<file path="src/rtl/reg_bank_pkg.sv">
// Shared constants for the two-port configuration register bank:
// system register map defaults, register indices and latency bounds.
package reg_bank_pkg;

  localparam int unsigned MAP_DEPTH = 16;
  localparam int unsigned MAP_DW    = 8;

  localparam int unsigned REG_ALU    = 0;
  localparam int unsigned REG_CTRL   = 1;
  localparam int unsigned REG_UART   = 2;
  localparam int unsigned REG_CLKDIV = 3;

  // prescale 32, parity enable, even parity
  localparam logic [MAP_DW-1:0] UART_DEF   = 8'h81;
  // divider 32
  localparam logic [MAP_DW-1:0] CLKDIV_DEF = 8'h20;

  function automatic logic [MAP_DEPTH*MAP_DW-1:0] map_defaults();
    logic [MAP_DEPTH*MAP_DW-1:0] v;
    v = '0;
    v[REG_ALU*MAP_DW +: MAP_DW]    = '0;
    v[REG_CTRL*MAP_DW +: MAP_DW]   = '0;
    v[REG_UART*MAP_DW +: MAP_DW]   = UART_DEF;
    v[REG_CLKDIV*MAP_DW +: MAP_DW] = CLKDIV_DEF;
    return v;
  endfunction

  localparam logic [MAP_DEPTH*MAP_DW-1:0] RESET_VALUES_DEF =
    map_defaults();

  function automatic bit rd_lat_ok(int unsigned lat);
    return (lat == 1) || (lat == 2);
  endfunction

  function automatic int unsigned rd_lat_fix(int unsigned lat);
    return rd_lat_ok(lat) ? lat : 1;
  endfunction

endpackage

</file>
<file path="src/rtl/reg_bank_if.sv">
// Write/read command bus between the system controller and the
// configuration register bank.
interface reg_bank_if #(
  parameter int unsigned DATA_WIDTH = 8,
  parameter int unsigned ADDR_WIDTH = 4
);

  logic                  WrEn;
  logic [ADDR_WIDTH-1:0] WrAddr;
  logic [DATA_WIDTH-1:0] WrData;
  logic [DATA_WIDTH-1:0] WrMask;
  logic                  RdEn;
  logic [ADDR_WIDTH-1:0] RdAddr;
  logic [DATA_WIDTH-1:0] RdData;
  logic                  RdData_Valid;
  logic                  RdErr;
  logic                  WrErr;

  modport master (
    output WrEn, WrAddr, WrData, WrMask,
    output RdEn, RdAddr,
    input  RdData, RdData_Valid, RdErr, WrErr
  );

  modport slave (
    input  WrEn, WrAddr, WrData, WrMask,
    input  RdEn, RdAddr,
    output RdData, RdData_Valid, RdErr, WrErr
  );

endinterface

</file>
<file path="src/rtl/reg_bank_rd_pipe.sv">
// Read-response delay line, one or two register stages deep.
// Data and error are forced to zero whenever the stage is not valid.
module reg_bank_rd_pipe #(
  parameter int unsigned DATA_WIDTH = 8,
  parameter int unsigned LAT        = 1
) (
  input  logic                  CLK,
  input  logic                  RST,
  input  logic                  in_vld,
  input  logic                  in_err,
  input  logic [DATA_WIDTH-1:0] in_data,
  output logic                  out_vld,
  output logic                  out_err,
  output logic [DATA_WIDTH-1:0] out_data
);

  typedef struct packed {
    logic                  vld;
    logic                  err;
    logic [DATA_WIDTH-1:0] data;
  } stg_t;

  stg_t stg_d;
  stg_t stg_q [LAT];

  always_comb begin
    stg_d      = '0;
    stg_d.vld  = in_vld;
    stg_d.err  = in_vld & in_err;
    stg_d.data = in_vld ? in_data : '0;
  end

  always_ff @(posedge CLK or negedge RST) begin
    if (!RST) begin
      for (int i = 0; i < LAT; i++)
        stg_q[i] <= '0;
    end else begin
      stg_q[0] <= stg_d;
      for (int i = 1; i < LAT; i++)
        stg_q[i] <= stg_q[i-1];
    end
  end

  assign out_vld  = stg_q[LAT-1].vld;
  assign out_err  = stg_q[LAT-1].err;
  assign out_data = stg_q[LAT-1].data;

endmodule

</file>
<file path="src/rtl/reg_bank_dp.sv">
// Two-port configuration register bank: masked writes, read-only
// protection, write-first bypass, change pulses on config registers.
module reg_bank_dp
  import reg_bank_pkg::*;
#(
  parameter int unsigned DATA_WIDTH = 8,
  parameter int unsigned DEPTH      = 16,
  parameter int unsigned ADDR_WIDTH = 4,
  parameter int unsigned NUM_CFG    = 4,
  parameter logic [DEPTH*DATA_WIDTH-1:0] RESET_VALUES =
    (DEPTH*DATA_WIDTH)'(RESET_VALUES_DEF),
  parameter logic [DEPTH-1:0] RO_MASK = '0,
  parameter int unsigned RD_LATENCY = 1
) (
  input  logic                          CLK,
  input  logic                          RST,
  reg_bank_if.slave                     bus,
  output logic [NUM_CFG*DATA_WIDTH-1:0] CfgRegs,
  output logic [NUM_CFG-1:0]            CfgUpdate
);

  localparam int unsigned LAT = rd_lat_fix(RD_LATENCY);
  localparam int unsigned AW1 = ADDR_WIDTH + 1;
  localparam logic [AW1-1:0] DEPTH_A = AW1'(DEPTH);
  localparam logic [2**ADDR_WIDTH-1:0] RO_EXT =
    (2**ADDR_WIDTH)'(RO_MASK);

  logic [DATA_WIDTH-1:0] mem [DEPTH];

  logic                  wr_rng;
  logic                  wr_ok;
  logic                  wr_chg;
  logic [DATA_WIDTH-1:0] wr_old;
  logic [DATA_WIDTH-1:0] wr_new;
  logic                  rd_rng;
  logic                  rd_hit;
  logic [DATA_WIDTH-1:0] rd_val;
  logic [NUM_CFG-1:0]    upd_d;
  logic                  wr_err_q;

  assign wr_rng = {1'b0, bus.WrAddr} < DEPTH_A;
  assign wr_ok  = bus.WrEn & wr_rng & ~RO_EXT[bus.WrAddr];
  assign wr_old = wr_rng ? mem[bus.WrAddr] : '0;
  assign wr_new = (wr_old & ~bus.WrMask) |
                  (bus.WrData & bus.WrMask);
  assign wr_chg = wr_new != wr_old;

  assign rd_rng = {1'b0, bus.RdAddr} < DEPTH_A;
  assign rd_hit = wr_ok & (bus.WrAddr == bus.RdAddr);

  // Same-address write wins: the read sees the merged value.
  always_comb begin
    rd_val = '0;
    unique case (1'b1)
      !rd_rng: rd_val = '0;
      rd_hit:  rd_val = wr_new;
      default: rd_val = mem[bus.RdAddr];
    endcase
  end

  always_comb begin
    upd_d = '0;
    for (int i = 0; i < NUM_CFG; i++)
      upd_d[i] = wr_ok & wr_chg &
                 ({1'b0, bus.WrAddr} == AW1'(i));
  end

  always_ff @(posedge CLK or negedge RST) begin
    if (!RST) begin
      for (int i = 0; i < DEPTH; i++)
        mem[i] <= RESET_VALUES[i*DATA_WIDTH +: DATA_WIDTH];
    end else if (wr_ok) begin
      mem[bus.WrAddr] <= wr_new;
    end
  end

  always_ff @(posedge CLK or negedge RST) begin
    if (!RST) begin
      CfgUpdate <= '0;
      wr_err_q  <= 1'b0;
    end else begin
      CfgUpdate <= upd_d;
      wr_err_q  <= bus.WrEn & ~wr_ok;
    end
  end

  assign bus.WrErr = wr_err_q;

  for (genvar g = 0; g < NUM_CFG; g++) begin : g_cfg
    assign CfgRegs[g*DATA_WIDTH +: DATA_WIDTH] = mem[g];
  end

  reg_bank_rd_pipe #(
    .DATA_WIDTH (DATA_WIDTH),
    .LAT        (LAT)
  ) u_rd_pipe (
    .CLK      (CLK),
    .RST      (RST),
    .in_vld   (bus.RdEn),
    .in_err   (~rd_rng),
    .in_data  (rd_val),
    .out_vld  (bus.RdData_Valid),
    .out_err  (bus.RdErr),
    .out_data (bus.RdData)
  );

endmodule
</file>
<file path="src/flat_wrapper.sv">
// flat-port wrapper written by rule: the top's interface ports become plain ports
module reg_bank_dp_flat import reg_bank_pkg::*;
#(
  parameter int unsigned DATA_WIDTH = 8,
  parameter int unsigned DEPTH      = 16,
  parameter int unsigned ADDR_WIDTH = 4,
  parameter int unsigned NUM_CFG    = 4,
  parameter logic [DEPTH*DATA_WIDTH-1:0] RESET_VALUES =
    (DEPTH*DATA_WIDTH)'(RESET_VALUES_DEF),
  parameter logic [DEPTH-1:0] RO_MASK = '0,
  parameter int unsigned RD_LATENCY = 1
)
  (CLK, RST, CfgRegs, CfgUpdate, bus_WrEn, bus_WrAddr, bus_WrData, bus_WrMask, bus_RdEn, bus_RdAddr, bus_RdData, bus_RdData_Valid, bus_RdErr, bus_WrErr);
  reg_bank_if #(.DATA_WIDTH(DATA_WIDTH), .ADDR_WIDTH(ADDR_WIDTH)) bus_i ();
  input  logic CLK;
  input  logic RST;
  output logic [NUM_CFG*DATA_WIDTH-1:0] CfgRegs;
  output logic [NUM_CFG-1:0] CfgUpdate;
  input wire logic [$bits(bus_i.WrEn)-1:0] bus_WrEn;
  input wire logic [$bits(bus_i.WrAddr)-1:0] bus_WrAddr;
  input wire logic [$bits(bus_i.WrData)-1:0] bus_WrData;
  input wire logic [$bits(bus_i.WrMask)-1:0] bus_WrMask;
  input wire logic [$bits(bus_i.RdEn)-1:0] bus_RdEn;
  input wire logic [$bits(bus_i.RdAddr)-1:0] bus_RdAddr;
  output wire logic [$bits(bus_i.RdData)-1:0] bus_RdData;
  output wire logic [$bits(bus_i.RdData_Valid)-1:0] bus_RdData_Valid;
  output wire logic [$bits(bus_i.RdErr)-1:0] bus_RdErr;
  output wire logic [$bits(bus_i.WrErr)-1:0] bus_WrErr;
  assign bus_i.WrEn = bus_WrEn;
  assign bus_i.WrAddr = bus_WrAddr;
  assign bus_i.WrData = bus_WrData;
  assign bus_i.WrMask = bus_WrMask;
  assign bus_i.RdEn = bus_RdEn;
  assign bus_i.RdAddr = bus_RdAddr;
  assign bus_RdData = bus_i.RdData;
  assign bus_RdData_Valid = bus_i.RdData_Valid;
  assign bus_RdErr = bus_i.RdErr;
  assign bus_WrErr = bus_i.WrErr;
  reg_bank_dp #(.DATA_WIDTH(DATA_WIDTH), .DEPTH(DEPTH), .ADDR_WIDTH(ADDR_WIDTH), .NUM_CFG(NUM_CFG), .RESET_VALUES(RESET_VALUES), .RO_MASK(RO_MASK), .RD_LATENCY(RD_LATENCY)) u_core (.CLK(CLK), .RST(RST), .bus(bus_i), .CfgRegs(CfgRegs), .CfgUpdate(CfgUpdate));
endmodule
</file>
<file path="config.mk">
export PLATFORM = asap7
export DESIGN_NAME = reg_bank_dp_flat
export DESIGN_NICKNAME = d
export VERILOG_FILES = /design/src/rtl/reg_bank_pkg.sv /design/src/rtl/reg_bank_if.sv /design/src/rtl/reg_bank_rd_pipe.sv /design/src/rtl/reg_bank_dp.sv /design/src/flat_wrapper.sv
export SDC_FILE = /design/constraint.sdc
export NUM_CORES = 1
export LEC_CHECK = 0
export BUFFER_PORTS_ARGS = -buffer_cell BUFx4_ASAP7_75t_R
export CAP_MARGIN = 15
export CORE_MARGIN = 1.5
export CORE_UTILIZATION = 56
export CORNER = BC
export CTS_CLUSTER_DIAMETER = 8
export DETAILED_ROUTE_END_ITERATION = 8
export PLACE_DENSITY = 0.78
export SYNTH_ARGS = -nofsm -noshare
export SYNTH_HDL_FRONTEND = slang
export SYNTH_SLANG_ARGS = --single-unit
export TNS_END_PERCENT = 50
</file>
<file path="constraint.sdc">
# times in ps, capacitances in fF
create_clock -name CLK -period 250 [get_ports CLK]
set_clock_uncertainty 15 [all_clocks]
set_input_delay 50 -clock CLK [delete_from_list [all_inputs] [get_ports CLK]]
set_output_delay 50 -clock CLK [all_outputs]
set_load 1 [all_outputs]
</file>
After elaboration in Yosys (flattened, before gate mapping)
Memories as Yosys holds them, arrays and structs flattened.
Cells that the tools add are included.
{ "totals": {"out_inout_bits": 47, "mem_count": 1, "romBits": 16, "elab_cells": 60, "ramBits": 0, "latch_bits": 0, "reg_bits": 142} }
{ "memory_table": {"columns": ["memory", "depth", "word_bits", "rd", "rd_ports_with_merged_regs", "write_ports", "line", "text"], "rows": [
  ["(name not given)", 16, 1, 1, 0, 0, "reg_bank_dp.sv:42", "assign wr_ok = bus.WrEn & wr_rng & ~RO_EXT[bus.WrAddr];"]
]} }
{ "classes": {"n_bitwise": 16, "n_shift": 0, "div": 0, "mul": 0, "muxes": 12, "n_reduce_logical": 2, "n_eq_ne": 5, "order_cmp": 4, "add_sub_neg": 0} }
{ "ops": {"columns": ["op", "n"], "rows": [
  ["bitwise mux 128 bit", 1],
  ["binary-select mux 8 bit (select 4 bit)", 2],
  ["2-to-1 mux 8 bit", 7],
  ["demux 8 bit (select 4 bit)", 1],
  ["AND 8 bit", 2],
  ["greater-or-equal comparator 5 bit (second input constant)", 2],
  ["inverter 4 -> 5 bit", 2],
  ["AND 1 bit", 8],
  ["== test 4 x 2 -> 1 bit (second input constant)", 2],
  ["inequality test 8 bit", 1],
  ["inverter 8 bit", 1],
  ["bitwise OR 8 bit", 1],
  ["less-than comparator 4 x 5 -> 1 bit (second input constant)", 1],
  ["less-than comparator 5 x 1 -> 1 bit (second input constant)", 1],
  ["== test 4 x 1 -> 1 bit (second input constant)", 1],
  ["== test 4 bit", 1],
  ["zero test 4 bit", 1],
  ["inverter 1 bit", 2],
  ["logical AND 1 bit", 1],
  ["2-to-1 mux 1 bit", 1]
]} }

Logic depth before layout (Yosys ltp)
Gate-level depths: netlist of run 1.
{ "depth": {"depth_word": 9, "mapped_depth": 11, "depth_no_buf": 8} }

Hierarchy
A second synthesis of run 1 with hierarchy kept.
{ "unflattened": {"hier_cells": 1122, "hier_area_um2": 140.420} }
{ "by_module_without_submodules": {"columns": ["module", "n_inst", "cells_each", "area_each_um2", "seq_area_each_um2"], "rows": [
  ["reg_bank_dp", 1, 1092, 135.361, 50.039],
  ["reg_bank_rd_pipe", 1, 30, 5.059, 3.791]
]} }

Worst setup path before layout of run 1
Ideal clock, no wire load.
{ "synth_timing": {"kind": "input port to flip-flop", "start": "input port bus_WrAddr[2]", "end": "register u_core.CfgUpdate[1]", "t_arrival_ps": 253.5, "n_path_buf": 1, "setup_slack_ps": -25.1, "setup_ps": 6.6, "path_stages": 9, "t_required_ps": 228.4, "cell_sequence": "BUFx4f -> INVx1 -> OA211x2 -> OR3x1 -> AO33x2 -> AOI211x1 -> AND5x1 -> AND4x2 -> NOR2x2"} }
{ "synth_via": {"elab_chain_cells": 9, "elab_cells_between_ends": 14} }
{ "synth_lines": {"columns": ["item", "line", "text"], "rows": [
  ["from (decl)", "flat_wrapper.sv:20", "input wire logic [$bits(bus_i.WrAddr)-1:0] bus_WrAddr;"],
  ["inverter 4 -> 5 bit (not written as such)", "reg_bank_dp.sv:43", "assign wr_old = wr_rng ? mem[bus.WrAddr] : '0;"],
  ["binary-select mux 8 bit (select 4 bit)", "reg_bank_dp.sv:43", null],
  ["2-to-1 mux 8 bit (not written as such) (2 in series)", "reg_bank_dp.sv:43", null],
  ["AND 8 bit", "reg_bank_dp.sv:44", "assign wr_new = (wr_old & ~bus.WrMask) |"],
  ["bitwise OR 8 bit", "reg_bank_dp.sv:44", null],
  ["inequality test 8 bit", "reg_bank_dp.sv:46", "assign wr_chg = wr_new != wr_old;"],
  ["AND 1 bit", "reg_bank_dp.sv:64", "upd_d[i] = wr_ok & wr_chg &"],
  ["AND 1 bit (*)", "reg_bank_dp.sv:64", null],
  ["net u_core.upd_d[1]", "reg_bank_dp.sv:38", "logic [NUM_CFG-1:0] upd_d;"],
  ["to (signal assigned)", "reg_bank_dp.sv:82", "CfgUpdate <= upd_d;"],
  ["to (decl)", "reg_bank_dp.sv:19", "output logic [NUM_CFG-1:0] CfgUpdate"]
]} }
The timed path passes the listed nets; every way through them passes the cells marked *. The select of a mux whose other input is x is not followed.
A chain may end at the register's enable or synchronous reset.

Worst setup path after layout of run 1
{ "layout_timing": {"start": "register u_core.mem, in the netlist u_core.CfgRegs[28]", "end": "register u_core.CfgUpdate[2]"} }
{ "layout_via": {"elab_chain_cells": 8} }
{ "layout_lines": {"columns": ["item", "line", "text"], "rows": [
  ["from (decl)", "reg_bank_dp.sv:28", "logic [DATA_WIDTH-1:0] mem [DEPTH];"],
  ["from (signal, indexed assignment)", "reg_bank_dp.sv:71", "mem[i] <= RESET_VALUES[i*DATA_WIDTH +: DATA_WIDTH];"],
  ["from (signal, indexed assignment)", "reg_bank_dp.sv:73", "mem[bus.WrAddr] <= wr_new;"],
  ["binary-select mux 8 bit (select 4 bit) (*)", "reg_bank_dp.sv:43", null],
  ["2-to-1 mux 8 bit (not written as such) (*) (2 in series)", "reg_bank_dp.sv:43", null],
  ["AND 8 bit", "reg_bank_dp.sv:44", null],
  ["bitwise OR 8 bit", "reg_bank_dp.sv:44", null],
  ["inequality test 8 bit (*)", "reg_bank_dp.sv:46", null],
  ["AND 1 bit (*) (2 in series)", "reg_bank_dp.sv:64", null],
  ["net u_core.upd_d[2]", "reg_bank_dp.sv:38", null]
]} }
Marked as above.

==> results by group, run 1 <==
Status
  – Status: finished with violations
  – Failing checks: negative setup slack

Yosys
  – Synth top area cells: DFFASRHQNx1, NAND2x1, OA211x2
  – Main flop type after synthesis: DFFASRHQNx1
  – Dominant cell type by area after synthesis: DFFASRHQNx1
  – Mapped Area: 139 um^2
  – Top cells by count, synth: NAND2x1, DFFASRHQNx1, INVx1
  – Gate Count Post-Synth: roughly 1100
  – Post-synth top area share: approximately 39%
  – #FFs+latches synth: between 100 and 150
  – Count of cell types in the netlist: 36
  – Syn. warnings: 1
  – Ys async rst share: 100%
  – Sequential area share after synthesis: between 30 and 40%
  – Syn Area/Cell: 0.125 um^2
  – Most common cell in the netlist: NAND2x1

Critical path
  – Critical path required time: 292 ps
  – Setup crit end kind: flip-flop
  – Slowest CP cell: DFFASRHQNx1
  – R2r worst-path depth: 8
  – Arrival time at the worst endpoint: 299 ps
  – Crit path launch type: flip-flop
  – CP max stage delay: approximately 55 ps
  – Top delay family on crit path: simple AND/OR/NAND/NOR gates
  – CP Depth: 8
  – Worst Path Buf+Inv: 0
  – CP Cell Sequence: NAND2x1 > OA211x2 > OR3x1 > AO33x2 > AOI211x1 > AND5x1 > AND4x2 > NOR2x2
  – CP Class: flip-flop to flip-flop
  – Crit path max fanout: 4

Floorplan
  – Die Wd: 18.7 um
  – Core outline area: roughly 240 um^2
  – Die Y: roughly 19 um
  – Initial Utilization: between 50% and 60%
  – Site row count: 57
  – Die area: about 350 um^2
  – Boundary Pins: 75

Layout
  – Final cell count without fillers: approximately 1500
  – Design Area, Final: between 150 and 200 um^2
  – Fin nets: 1387
  – N_diodes: 0
  – Area Overhead vs Synth: 19.3%
  – Share of cells above drive strength 1: between 30% and 40%

Place
  – DP HPWL: 2750 um
  – # placed instances: around 1400
  – Port-buffer cells: 72
  – Gp weighted congestion: roughly 0.63
  – Post-DP Area: 160 um^2
  – DP Worst Slack: -47.5 ps

Route
  – Post-route ant nets: 0
  – Via/cell ratio: slightly below 8
  – Routed vias: 11400
  – Avg WL per Cell: roughly 2.5 um
  – Router iterations before antenna repair: 4
  – Remaining DRCs: 0
  – Routed wire length: roughly 3700 um
  – Initial DRC Count: approximately 420

Timing
  – Setup tns final: -43.9 ps
  – Final Setup Violations: 16
  – Slew headroom: about 58%
  – F_max: approximately 3900 MHz
  – Worst-Margin Slew: 133 ps
  – Setup WS post-layout: -7.54 ps
  – Clock period minus worst slack: around 260 ps
  – Final hold viol count: 0
  – Max-slew violations: 0
  – RSZ-0062 raised after global routing: true
  – Final Cycle Share: 103%

Global routing
  – Overflow after GRT: 0
  – GRT Total Usage: ~13%
  – Number of global-route vias before repair: 9729
  – Global-route wire length before repair: around 5500 um
  – Largest net degree at the start of global routing: 55

Clock network
  – TritonCTS buffer count: 17
  – Clock Pin Slew Worst Setup and Hold Paths: ~13 ps
  – Clock tree from TritonCTS: built
  – Clk Latency, worst-skew pair: approximately 64 ps
  – CTS-repair resized insts: 0
  – Clock root cell: BUFx4
  – Clk sinks: around 140
  – Htree depth: 4
  – CTS max path bufs: 2

Power
  – Worst vdd ir: 8930 uV
  – P_leak: between 90 and 100 nW
  – PD cells: between 15000 and 20000 nW/um^2

Hold path
  – Hold crit path type: input pin to asynchronous set/reset pin

Run
  – Max-cap violation count: 0
## layout by cell type (no fill, tap or decap), types with 4 or more instances in the layout
cell         synthesis  routed
BUFx4                0      73
AND2x2              28      27
AND3x1              40      40
BUFx3                8      88
BUFx6f               2      41
TIEHIx1              1     141
OA211x2            120     120
NAND2x1            205     205
NOR2x1              22      20
DFFASRHQNx1        141     141
BUFx2               97       8
AOI21x1              5       5
INVx1              122     121
XOR2x2               4       4
AO21x1              94      92
BUFx10               0      16
NOR2x2               4       6
INVx4                0       5
OA21x2             119     119
INVx5                0       4
OR3x1               56      56
OR4x1                8       8
## stage by stage
stage                     hold WS, ps  total power (W)  util [%]
after floorplan                  9.21          0.00214         -
after global placement           32.7          0.00246      66.3
after detailed placement         32.9          0.00247      66.3
after CTS                       0.448          0.00326      68.4
after global routing            0.596          0.00336      68.4
final                            2.89          0.00328      68.4
## logic make-up (layout without fill, tap and decap cells)
group / after synthesis / after routing / share of synthesized area, %
buf+inv: 234 / 360 / 10.3
flops: 141 / 141 / 38.6
simple gates: 374 / 374 / 24.1
xor+xnor: 5 / 5 / 0.578
compound gates: 349 / 349 / 26.4
other cells: 2 / 143 / 0.0631
## power by group
group          switching, W  total, W  internal, W
registers          0.000157   0.00118      0.00102
logic              0.000571   0.00130     0.000730
clock network      0.000375  0.000798     0.000423
total               0.00110   0.00328      0.00217
## area by class of cell
| cell class | count | area [um^2] |
|---|---|---|
| Fill cell | 1266 | 76.4 |
| Multi-Input combinational cell | 728 | 71.0 |
| Sequential cell | 141 | 53.5 |
| Timing Repair Buffer | 206 | 21.4 |
| Tie cell | 143 | 6.25 |
| Inverter | 122 | 5.35 |
| Clock buffer | 20 | 3.59 |
| Tap cell | 114 | 3.32 |
| Clock inverter | 12 | 1.06 |
## state kept, by name, summed over array words and instances, names as in the netlist
| signal | flops |
|---|---|
| u_core.u_rd_pipe.out_data | 8 |
| u_core.mem | 96 |
| u_core.CfgRegs | 32 |
| u_core.u_rd_pipe.out_vld | 1 |
| u_core.CfgUpdate | 4 |
## layer usage
metal / vias up / track usage (%) / routed length (um)
M1: 4067 / - / -
M2: 6160 / 30.2 / 1220
M3: 1082 / 25.0 / 1790
M4: 110 / 3.31 / 556
M5: 4 / 3.38 / 129
M6: 0 / 0 / 5
M7: - / 0 / 0
## what timing repair did
action,4_1_cts,5_1_grt
hold endpoints to repair,27,0
hold buffers,5,0
setup buffers,1,1
endpoints found under the setup margin,4,15
pin swaps,2,2
## worst register-to-register path, stage by stage, from the launching register on
cell and delay [ps]:
DFFASRHQNx1 55, NAND2x1 10, OA211x2 26, OR3x1 23, AO33x2 29, AOI211x1 11, AND5x1 28, AND4x2 41
NOR2x2 15
## path summary, 6_finish.rpt
check / start / endpoint / slack (ps)
setup / recovery: u_core.CfgRegs[28] / u_core.CfgUpdate[2] / -8
hold / removal: RST / u_core.CfgRegs[16] / 3
setup reg to reg: u_core.CfgRegs[28] / u_core.CfgUpdate[2] / -8
hold reg to reg: u_core.mem[25] / u_core.mem[25] / 34
max in group asynchronous: RST / u_core.CfgRegs[0] / 148
min in group CLK: bus_RdEn / u_core.u_rd_pipe.out_vld / 6
Power figures use the tool's default switching activity.
==> inputs of run 2 (changes only) <==
Settings changed: CORE_UTILIZATION 56 to 57, CTS_BUF_LIST set to BUFx4_ASAP7_75t_R BUFx8_ASAP7_75t_R, PLACE_DENSITY 0.78 to 0.79.
==> run 2 against run 1 <==
Against the previous run: global-route usage fell by 0.19 points; critical path type is now input pin to flip-flop; combinational power barely moved; maximum frequency rose by 2.5%; sequential power barely moved; wire length fell by 2.5%; worst hold slack improved by 0.67 ps; clock-buffer cell count did not move; final area rose by 0.82%; largest cell class unchanged; critical endpoint is now u_core.CfgUpdate[1]; cell count rose by 1.4%; setup slack improved by 6.2 ps; the flow still finishes with violations (negative setup slack); non-clock buffer count rose by 21; clock power fell by 7.3%.
==> results by group, run 2 (same netlist as run 1, synthesis figures left out) <==
Status
  – Status: finished with violations (unchanged)
  – Failing checks: negative setup slack (unchanged)

Critical path
  – Crit path launch type: input pin (was flip-flop)
  – Arrival time at the worst endpoint: 287 ps (was 299 ps)
  – Slowest CP cell: AND4x2 (was DFFASRHQNx1)
  – R2r worst-path depth: 8 (unchanged)
  – CP Cell Sequence: BUFx4 > BUFx6f > BUFx3 > NAND2x1 > OA211x2 > AO21x1 > OAI21x1 > AO21x1 > AND4x1 > AND4x2 > NOR2x2 (was NAND2x1 > OA211x2 > OR3x1 > AO33x2 > AOI211x1 > AND5x1 > AND4x2 > NOR2x2)
  – CP Depth: 11 (was 8)
  – CP Class: input pin to flip-flop (was flip-flop to flip-flop)
  – Most used cell, CP: AO21x1
  – CP max stage delay: 41 ps (was 55 ps)
  – Setup crit end kind: flip-flop (unchanged)
  – Top delay family on crit path: simple AND/OR/NAND/NOR gates (unchanged)
  – Critical path required time: 286 ps (was 292 ps)
  – Crit path max fanout: 22 (was 4)
  – Worst Path Buf+Inv: 3 (was 0)

Floorplan
  – Site row count: 57 (unchanged)
  – Die area: 346 um^2 (was 351 um^2)
  – Boundary Pins: 75 (unchanged)
  – Initial Utilization: 57.9% (was 57.3%)
  – Core outline area: 239 um^2 (was 242 um^2)
  – Die Wd: 18.6 um (was 18.7 um)
  – Die Y: 18.6 um (was 18.7 um)

Route
  – Via/cell ratio: 7.58 (was 7.69)
  – Routed vias: 11400 (about the same)
  – Router iterations before antenna repair: 5 (was 4)
  – Post-route ant nets: 0 (unchanged)
  – Routed wire length: 3610 um (was 3700 um)
  – Remaining DRCs: 0 (unchanged)
  – Initial DRC Count: 280 (was 419)
  – Avg WL per Cell: 2.39 um (was 2.49 um)

Layout
  – FILL cells: 1297 (was 1266)
  – Fin nets: 1408 (was 1387)
  – Design Area, Final: 167 um^2 (was 165 um^2)
  – Commonest non-fill, non-tap cell in the layout: NAND2x1 (unchanged)
  – Final cell count without fillers: 1507 (was 1486)
  – Fin util: 69.7% (was 68.4%)
  – Largest Register: u_core.mem (unchanged)
  – Commonest non-fill, non-tap cells in the layout: NAND2x1, DFFASRHQNx1, TIEHIx1 (unchanged)
  – Area Overhead vs Synth: 20.3% (was 19.3%)
  – N_diodes: 0 (unchanged)
  – Max FFs per register: 96 (unchanged)
  – Share of cells above drive strength 1: 39.4% (was 38.4%)

Clock network
  – Htree depth: 4 (unchanged)
  – Clock root cell: BUFx4 (unchanged)
  – Clock Pin Slew Worst Setup and Hold Paths: 13 ps (about the same)
  – Clock tree from TritonCTS: built (unchanged)
  – CTS max path bufs: 2 (unchanged)
  – TritonCTS buffer count: 17 (unchanged)
  – Clk Latency, worst-skew pair: 64 ps (about the same)
  – Clk sinks: 141 (unchanged)

Place
  – Post-DP Area: 162 um^2 (was 160 um^2)
  – DP Worst Slack: -52.4 ps (was -47.5 ps)
  – # placed instances: 1468 (was 1447)
  – DP HPWL: 2720 um (was 2750 um)
  – Gp weighted congestion: 0.637 (was 0.632)
  – Port-buffer cells: 72 (unchanged)

Timing
  – Final Setup Violations: 4 (was 16)
  – Setup tns final: -4.22 ps (was -43.9 ps)
  – Final Cycle Share: 101% (was 103%)
  – RSZ-0062 raised after global routing: true (unchanged)
  – Max-slew violations: 0 (unchanged)
  – F_max: 3980 MHz (was 3880 MHz)
  – Clock period minus worst slack: 251 ps (was 258 ps)
  – Slew headroom: 66.4% (was 58.3%)
  – Final hold viol count: 0 (unchanged)
  – Worst-Margin Slew: 108 ps (was 133 ps)
  – Setup WS post-layout: -1.37 ps (was -7.54 ps)

Run
  – Max-cap violation count: 0 (unchanged)

Global routing
  – Global-route wire length before repair: 5420 um (was 5510 um)
  – Number of global-route vias before repair: 9975 (was 9729)
  – Overflow after GRT: 0 (unchanged)
  – GRT Total Usage: 12.4% (was 12.6%)
  – Largest net degree at the start of global routing: 57 (was 55)

Hold path
  – Hold crit path type: input pin to asynchronous set/reset pin (unchanged)

Power
  – PD cells: 19300 nW/um^2 (was 19800 nW/um^2)
  – Switching share of power: 33.6% (was 33.7%)
  – Flop pwr share: 36.2% (was 35.9%)
  – P_sw: 0.00109 W (was 0.00110 W)
  – Internal: 0.00214 W (was 0.00217 W)
  – Clock share of power: 22.9% (was 24.4%)
  – P_leak: 94.4 nW (was 94.2 nW)
  – Worst vdd ir: 6720 uV (was 8930 uV)
  – Logic pwr share: 40.9% (was 39.7%)
==> run 2: layout make-up <==
type	count	area (um^2)	share of cell area [%]
Tap cell	114	3.32	1.99
Timing Repair Buffer	227	23.0	13.8
Clock inverter	12	1.04	0.621
Clock buffer	20	3.35	2.01
Inverter	122	5.35	3.21
Sequential cell	141	53.5	32.0
Tie cell	143	6.25	3.75
Multi-Input combinational cell	728	71.0	42.6
==> run 2: final timing paths <==
kind                               startpoint                        to  slack [ps]
min in group CLK                     bus_RdEn  u_core.u_rd_pipe.out_vld           8
min reg2reg                     u_core.mem[1]             u_core.mem[1]          30
min                                       RST        u_core.CfgRegs[28]           4
max                             bus_WrAddr[0]       u_core.CfgUpdate[1]          -1
max reg2reg                u_core.CfgRegs[28]       u_core.CfgUpdate[1]         0.2
max in group asynchronous                 RST        u_core.CfgRegs[22]         154
==> run 2: what timing repair did <==
item                                    CTS  global route
endpoints found under the hold margin    20             0
pin swaps                                 1             0
endpoints found under the setup margin    2             4
gates resized for setup                   0             1
hold buffers                              5             0
setup buffers                             0             2
==> run 2: tightest hold or removal path: stages <==
cell	delay, ps
BUFx2	10
BUFx2	11
BUFx4	23
==> run 2: power by group through the flow <==
stage / Combinational (W) / Clock, W / Sequential (W)
2_1_floorplan: 0.000955 / 0 / 0.00119
3_3_place_gp: 0.00129 / 0 / 0.00118
3_5_place_dp: 0.00130 / 0 / 0.00118
4_1_cts: 0.00131 / 0.000736 / 0.00117
5_1_grt: 0.00137 / 0.000761 / 0.00118
6_report: 0.00132 / 0.000740 / 0.00117
==> run 2: metal layers <==
metal / track usage [%] / wire [um]
M7: 0.295 / 13
M6: 0.267 / 13
M5: 2.51 / 102
M4: 2.98 / 531
M3: 25.9 / 1800
M2: 28.8 / 1140
==> run 2: stage by stage <==
stage	power, W	hold slack, ps
finish	0.00323	3.56
detailed placement	0.00248	30.5
CTS	0.00321	3.01
global placement	0.00247	29.6
global route	0.00330	3.12
floorplan	0.00214	9.21
==> inputs of run 3 (changes only) <==
Settings changed: ABC_AREA set to 1, CTS_CLUSTER_DIAMETER 8 to not set, PLACE_DENSITY 0.79 to 0.78.
==> run 3 against run 2 <==
Against the previous run: cell count is 12% higher; wire length rose by 2.8%; the flow now finishes without violations; sequential power grew 5%; clock-buffer cell count is 1 higher; first-iteration DRC count down 24%.
==> results by group, run 3 <==
Status
  – Status: completed (was finished with violations)

Power
  – Logic pwr share: 39.7% (was 40.9%)
  – Worst vdd ir: 8570 uV (was 6720 uV)
  – Flop pwr share: 37.4% (was 36.2%)
  – P_leak: 93.7 nW (was 94.4 nW)
  – Pwr Total: 0.00327 W (was 0.00323 W)
  – Switching share of power: 38.7% (was 33.6%)
  – Clock share of power: 22.9% (about the same)
  – PD cells: 18000 nW/um^2 (was 19300 nW/um^2)
  – Internal: 0.00201 W (was 0.00214 W)
  – P_sw: 0.00127 W (was 0.00109 W)

Timing
  – Slew headroom: 66.5% (was 66.4%)
  – Clock period minus worst slack: 222 ps (was 251 ps)
  – Max-slew violations: 0 (unchanged)
  – Final Cycle Share: 88.9% (was 101%)
  – RSZ-0062 raised after global routing: false (was true)
  – Setup WS post-layout: 27.7 ps (was -1.37 ps)
  – Final Setup Violations: 0 (was 4)
  – F_max: 4500 MHz (was 3980 MHz)
  – Worst-Margin Slew: 107 ps (was 108 ps)
  – Final hold viol count: 0 (unchanged)

Clock network
  – Clk Latency, worst-skew pair: 61 ps (was 64 ps)
  – TritonCTS buffer count: 17 (unchanged)
  – Clock tree from TritonCTS: built (unchanged)
  – CTS max path bufs: 2 (unchanged)
  – Clock root cell: BUFx4 (unchanged)
  – Clk sinks: 141 (unchanged)
  – CTS-repair resized insts: 0 (unchanged)
  – Htree depth: 4 (unchanged)
  – Clock Pin Slew Worst Setup and Hold Paths: 15 ps (was 13 ps)
  – Post-CTS Setup Repair Bufs: 0 (unchanged)

Place
  – Port-buffer cells: 72 (unchanged)
  – Gp weighted congestion: 0.607 (was 0.637)
  – DP HPWL: 2830 um (was 2720 um)
  – # placed instances: 1643 (was 1468)
  – DP Worst Slack: -21.0 ps (was -52.4 ps)

Yosys
  – Sequential area share after synthesis: 34.5% (was 38.6%)
  – Count of cell types in the netlist: 31 (was 36)
  – Mapped Area: 155 um^2 (was 139 um^2)
  – Ys async rst share: 100% (unchanged)
  – Post-synth top area share: 34.5% (was 38.6%)
  – Top cells by count, synth: NOR2x1, INVx1, AO21x1 (was NAND2x1, DFFASRHQNx1, INVx1)
  – Syn. warnings: 1 (unchanged)
  – Syn Area/Cell: 0.120 um^2 (was 0.125 um^2)
  – Most common cell in the netlist: NOR2x1 (was NAND2x1)
  – Main flop type after synthesis: DFFASRHQNx1 (unchanged)
  – Synth top area cells: DFFASRHQNx1, NOR2x1, AO21x1 (was DFFASRHQNx1, NAND2x1, OA211x2)
  – Gate Count Post-Synth: 1289 (was 1105)
  – Dominant cell type by area after synthesis: DFFASRHQNx1 (unchanged)
  – #FFs+latches synth: 141 (unchanged)

Critical path
  – R2r worst-path depth: 10 (was 8)
  – Crit path max fanout: 8 (was 22)
  – Setup crit end kind: flip-flop (unchanged)
  – CP Class: flip-flop to flip-flop (was input pin to flip-flop)
  – Arrival time at the worst endpoint: 254 ps (was 287 ps)
  – Critical path required time: 281 ps (was 286 ps)
  – Crit path launch type: flip-flop (was input pin)

Layout
  – Max FFs per register: 96 (unchanged)
  – Commonest non-fill, non-tap cells in the layout: INVx1, NOR2x1, AO21x1 (was NAND2x1, DFFASRHQNx1, TIEHIx1)
  – Fin util: 68.3% (was 69.7%)
  – Fin nets: 1576 (was 1408)
  – Commonest non-fill, non-tap cell in the layout: INVx1 (was NAND2x1)
  – Final cell count without fillers: 1681 (was 1507)
  – Share of cells above drive strength 1: 22.2% (was 39.4%)
  – FILL cells: 1424 (was 1297)
  – Largest Register: u_core.mem (unchanged)
  – Area Overhead vs Synth: 17.4% (was 20.3%)
  – N_diodes: 0 (unchanged)

Route
  – Remaining DRCs: 0 (unchanged)
  – Router iterations before antenna repair: 4 (was 5)
  – Initial DRC Count: 214 (was 280)
  – Routed wire length: 3710 um (was 3610 um)
  – Via/cell ratio: 7.11 (was 7.58)
  – Post-route ant nets: 0 (unchanged)
  – Routed vias: 11900 (was 11400)
  – Avg WL per Cell: 2.21 um (was 2.39 um)

Run
  – Max-cap violation count: 0 (unchanged)

Floorplan
  – Die Wd: 19.5 um (was 18.6 um)
  – Core outline area: 266 um^2 (was 239 um^2)
  – Site row count: 60 (was 57)
  – Initial Utilization: 58.2% (was 57.9%)
  – Die area: 379 um^2 (was 346 um^2)
  – Boundary Pins: 75 (unchanged)
  – Die Y: 19.5 um (was 18.6 um)

Global routing
  – Number of global-route vias before repair: 10700 (was 9975)
  – Global-route wire length before repair: 5730 um (was 5420 um)
  – Overflow after GRT: 0 (unchanged)
  – GRT Total Usage: 11.8% (was 12.4%)
  – Largest net degree at the start of global routing: 47 (was 57)

Hold path
  – Hold crit path type: input pin to flip-flop (was input pin to asynchronous set/reset pin)
  – Hold Path Cell Cnt: 4
[run 3: cell count changes after synthesis, sizes merged, moves of 10 or more]
cell | before | now
NAND2 | 205 | 102
AO21 | 94 | 172
OA211 | 120 | 0
BUF | 112 | 124
INV | 122 | 209
AOI21 | 5 | 123
AOI22 | 0 | 10
OR3 | 56 | 0
OA21 | 119 | 56
OAI21 | 3 | 79
NOR2 | 26 | 208
AND2 | 28 | 11
[run 3: kinds of logic after synthesis]
family	after synthesis	synth area share, %
compound gates	451	30.7
xor+xnor	4	0.415
buf+inv	333	13.3
flops	141	34.5
other cells	2	0.0565
simple gates	358	20.9
[run 3: area by class of cell]
type	count	area [um^2]	share of cell area, %
clock buffer	21	3.46	1.90
clock inverter	11	1.01	0.554
inverter	209	9.37	5.16
multi-input combinational	813	80.9	44.5
sequential	141	53.5	29.4
tap	120	3.50	1.93
tie	143	6.25	3.44
timing repair buffer	223	23.8	13.1
[run 3: critical path, stage by stage, from the launching register on]
cell and delay, ps:
DFFASRHQNx1 44, INVx1 18, NAND2x1 11, AOI21x1 12, INVx1 8, AOI21x1 10
NOR2x1 15, AND3x1 16, AO21x1 24, BUFx6f 20, AOI21x1 10
[run 3: stage by stage]
stage          hold WS (ps)  area (um^2)  setup TNS, ps
2_1_floorplan          9.21          161          -21.9
3_3_place_gp           36.1          177          -1827
3_5_place_dp           37.1          177          -2079
4_1_cts               0.538          182              0
5_1_grt                7.89          182              0
6_report               9.35          182              0
[run 3: repair_timing]
item	CTS	global route
endpoints found under the hold margin	25	1
hold buffers	5	1
endpoints found under the setup margin	0	0
[run 3: routing by layer]
metal | GRT usage, % | wire (um) | vias up
M1 | - | - | 4427
M2 | 28.0 | 1230 | 6503
M3 | 24.8 | 1880 | 934
M4 | 2.61 | 533 | 81
M5 | 1.95 | 70 | 2
M6 | 0 | 2 | 0
M7 | 0 | 0 | -
[run 3: worst paths after layout]
kind | from | endpoint | slack (ps)
hold / removal | bus_RdEn | u_core.u_rd_pipe.out_data[4] | 9
hold reg to reg | u_core.mem[86] | u_core.mem[86] | 37
setup / recovery | u_core.CfgRegs[30] | u_core.mem[70] | 28
setup reg to reg | u_core.CfgRegs[30] | u_core.mem[70] | 28
min in group asynchronous | RST | u_core.CfgRegs[29] | 11
max in group asynchronous | RST | u_core.mem[30] | 149
[run 3: power by group through the flow]
stage	clock (W)	sequential (W)	combinational, W
global placement	0	0.00124	0.00128
finish	0.000749	0.00123	0.00130
detailed placement	0	0.00124	0.00129
floorplan	0	0.00121	0.00106
CTS	0.000748	0.00122	0.00130
global route	0.000774	0.00124	0.00136
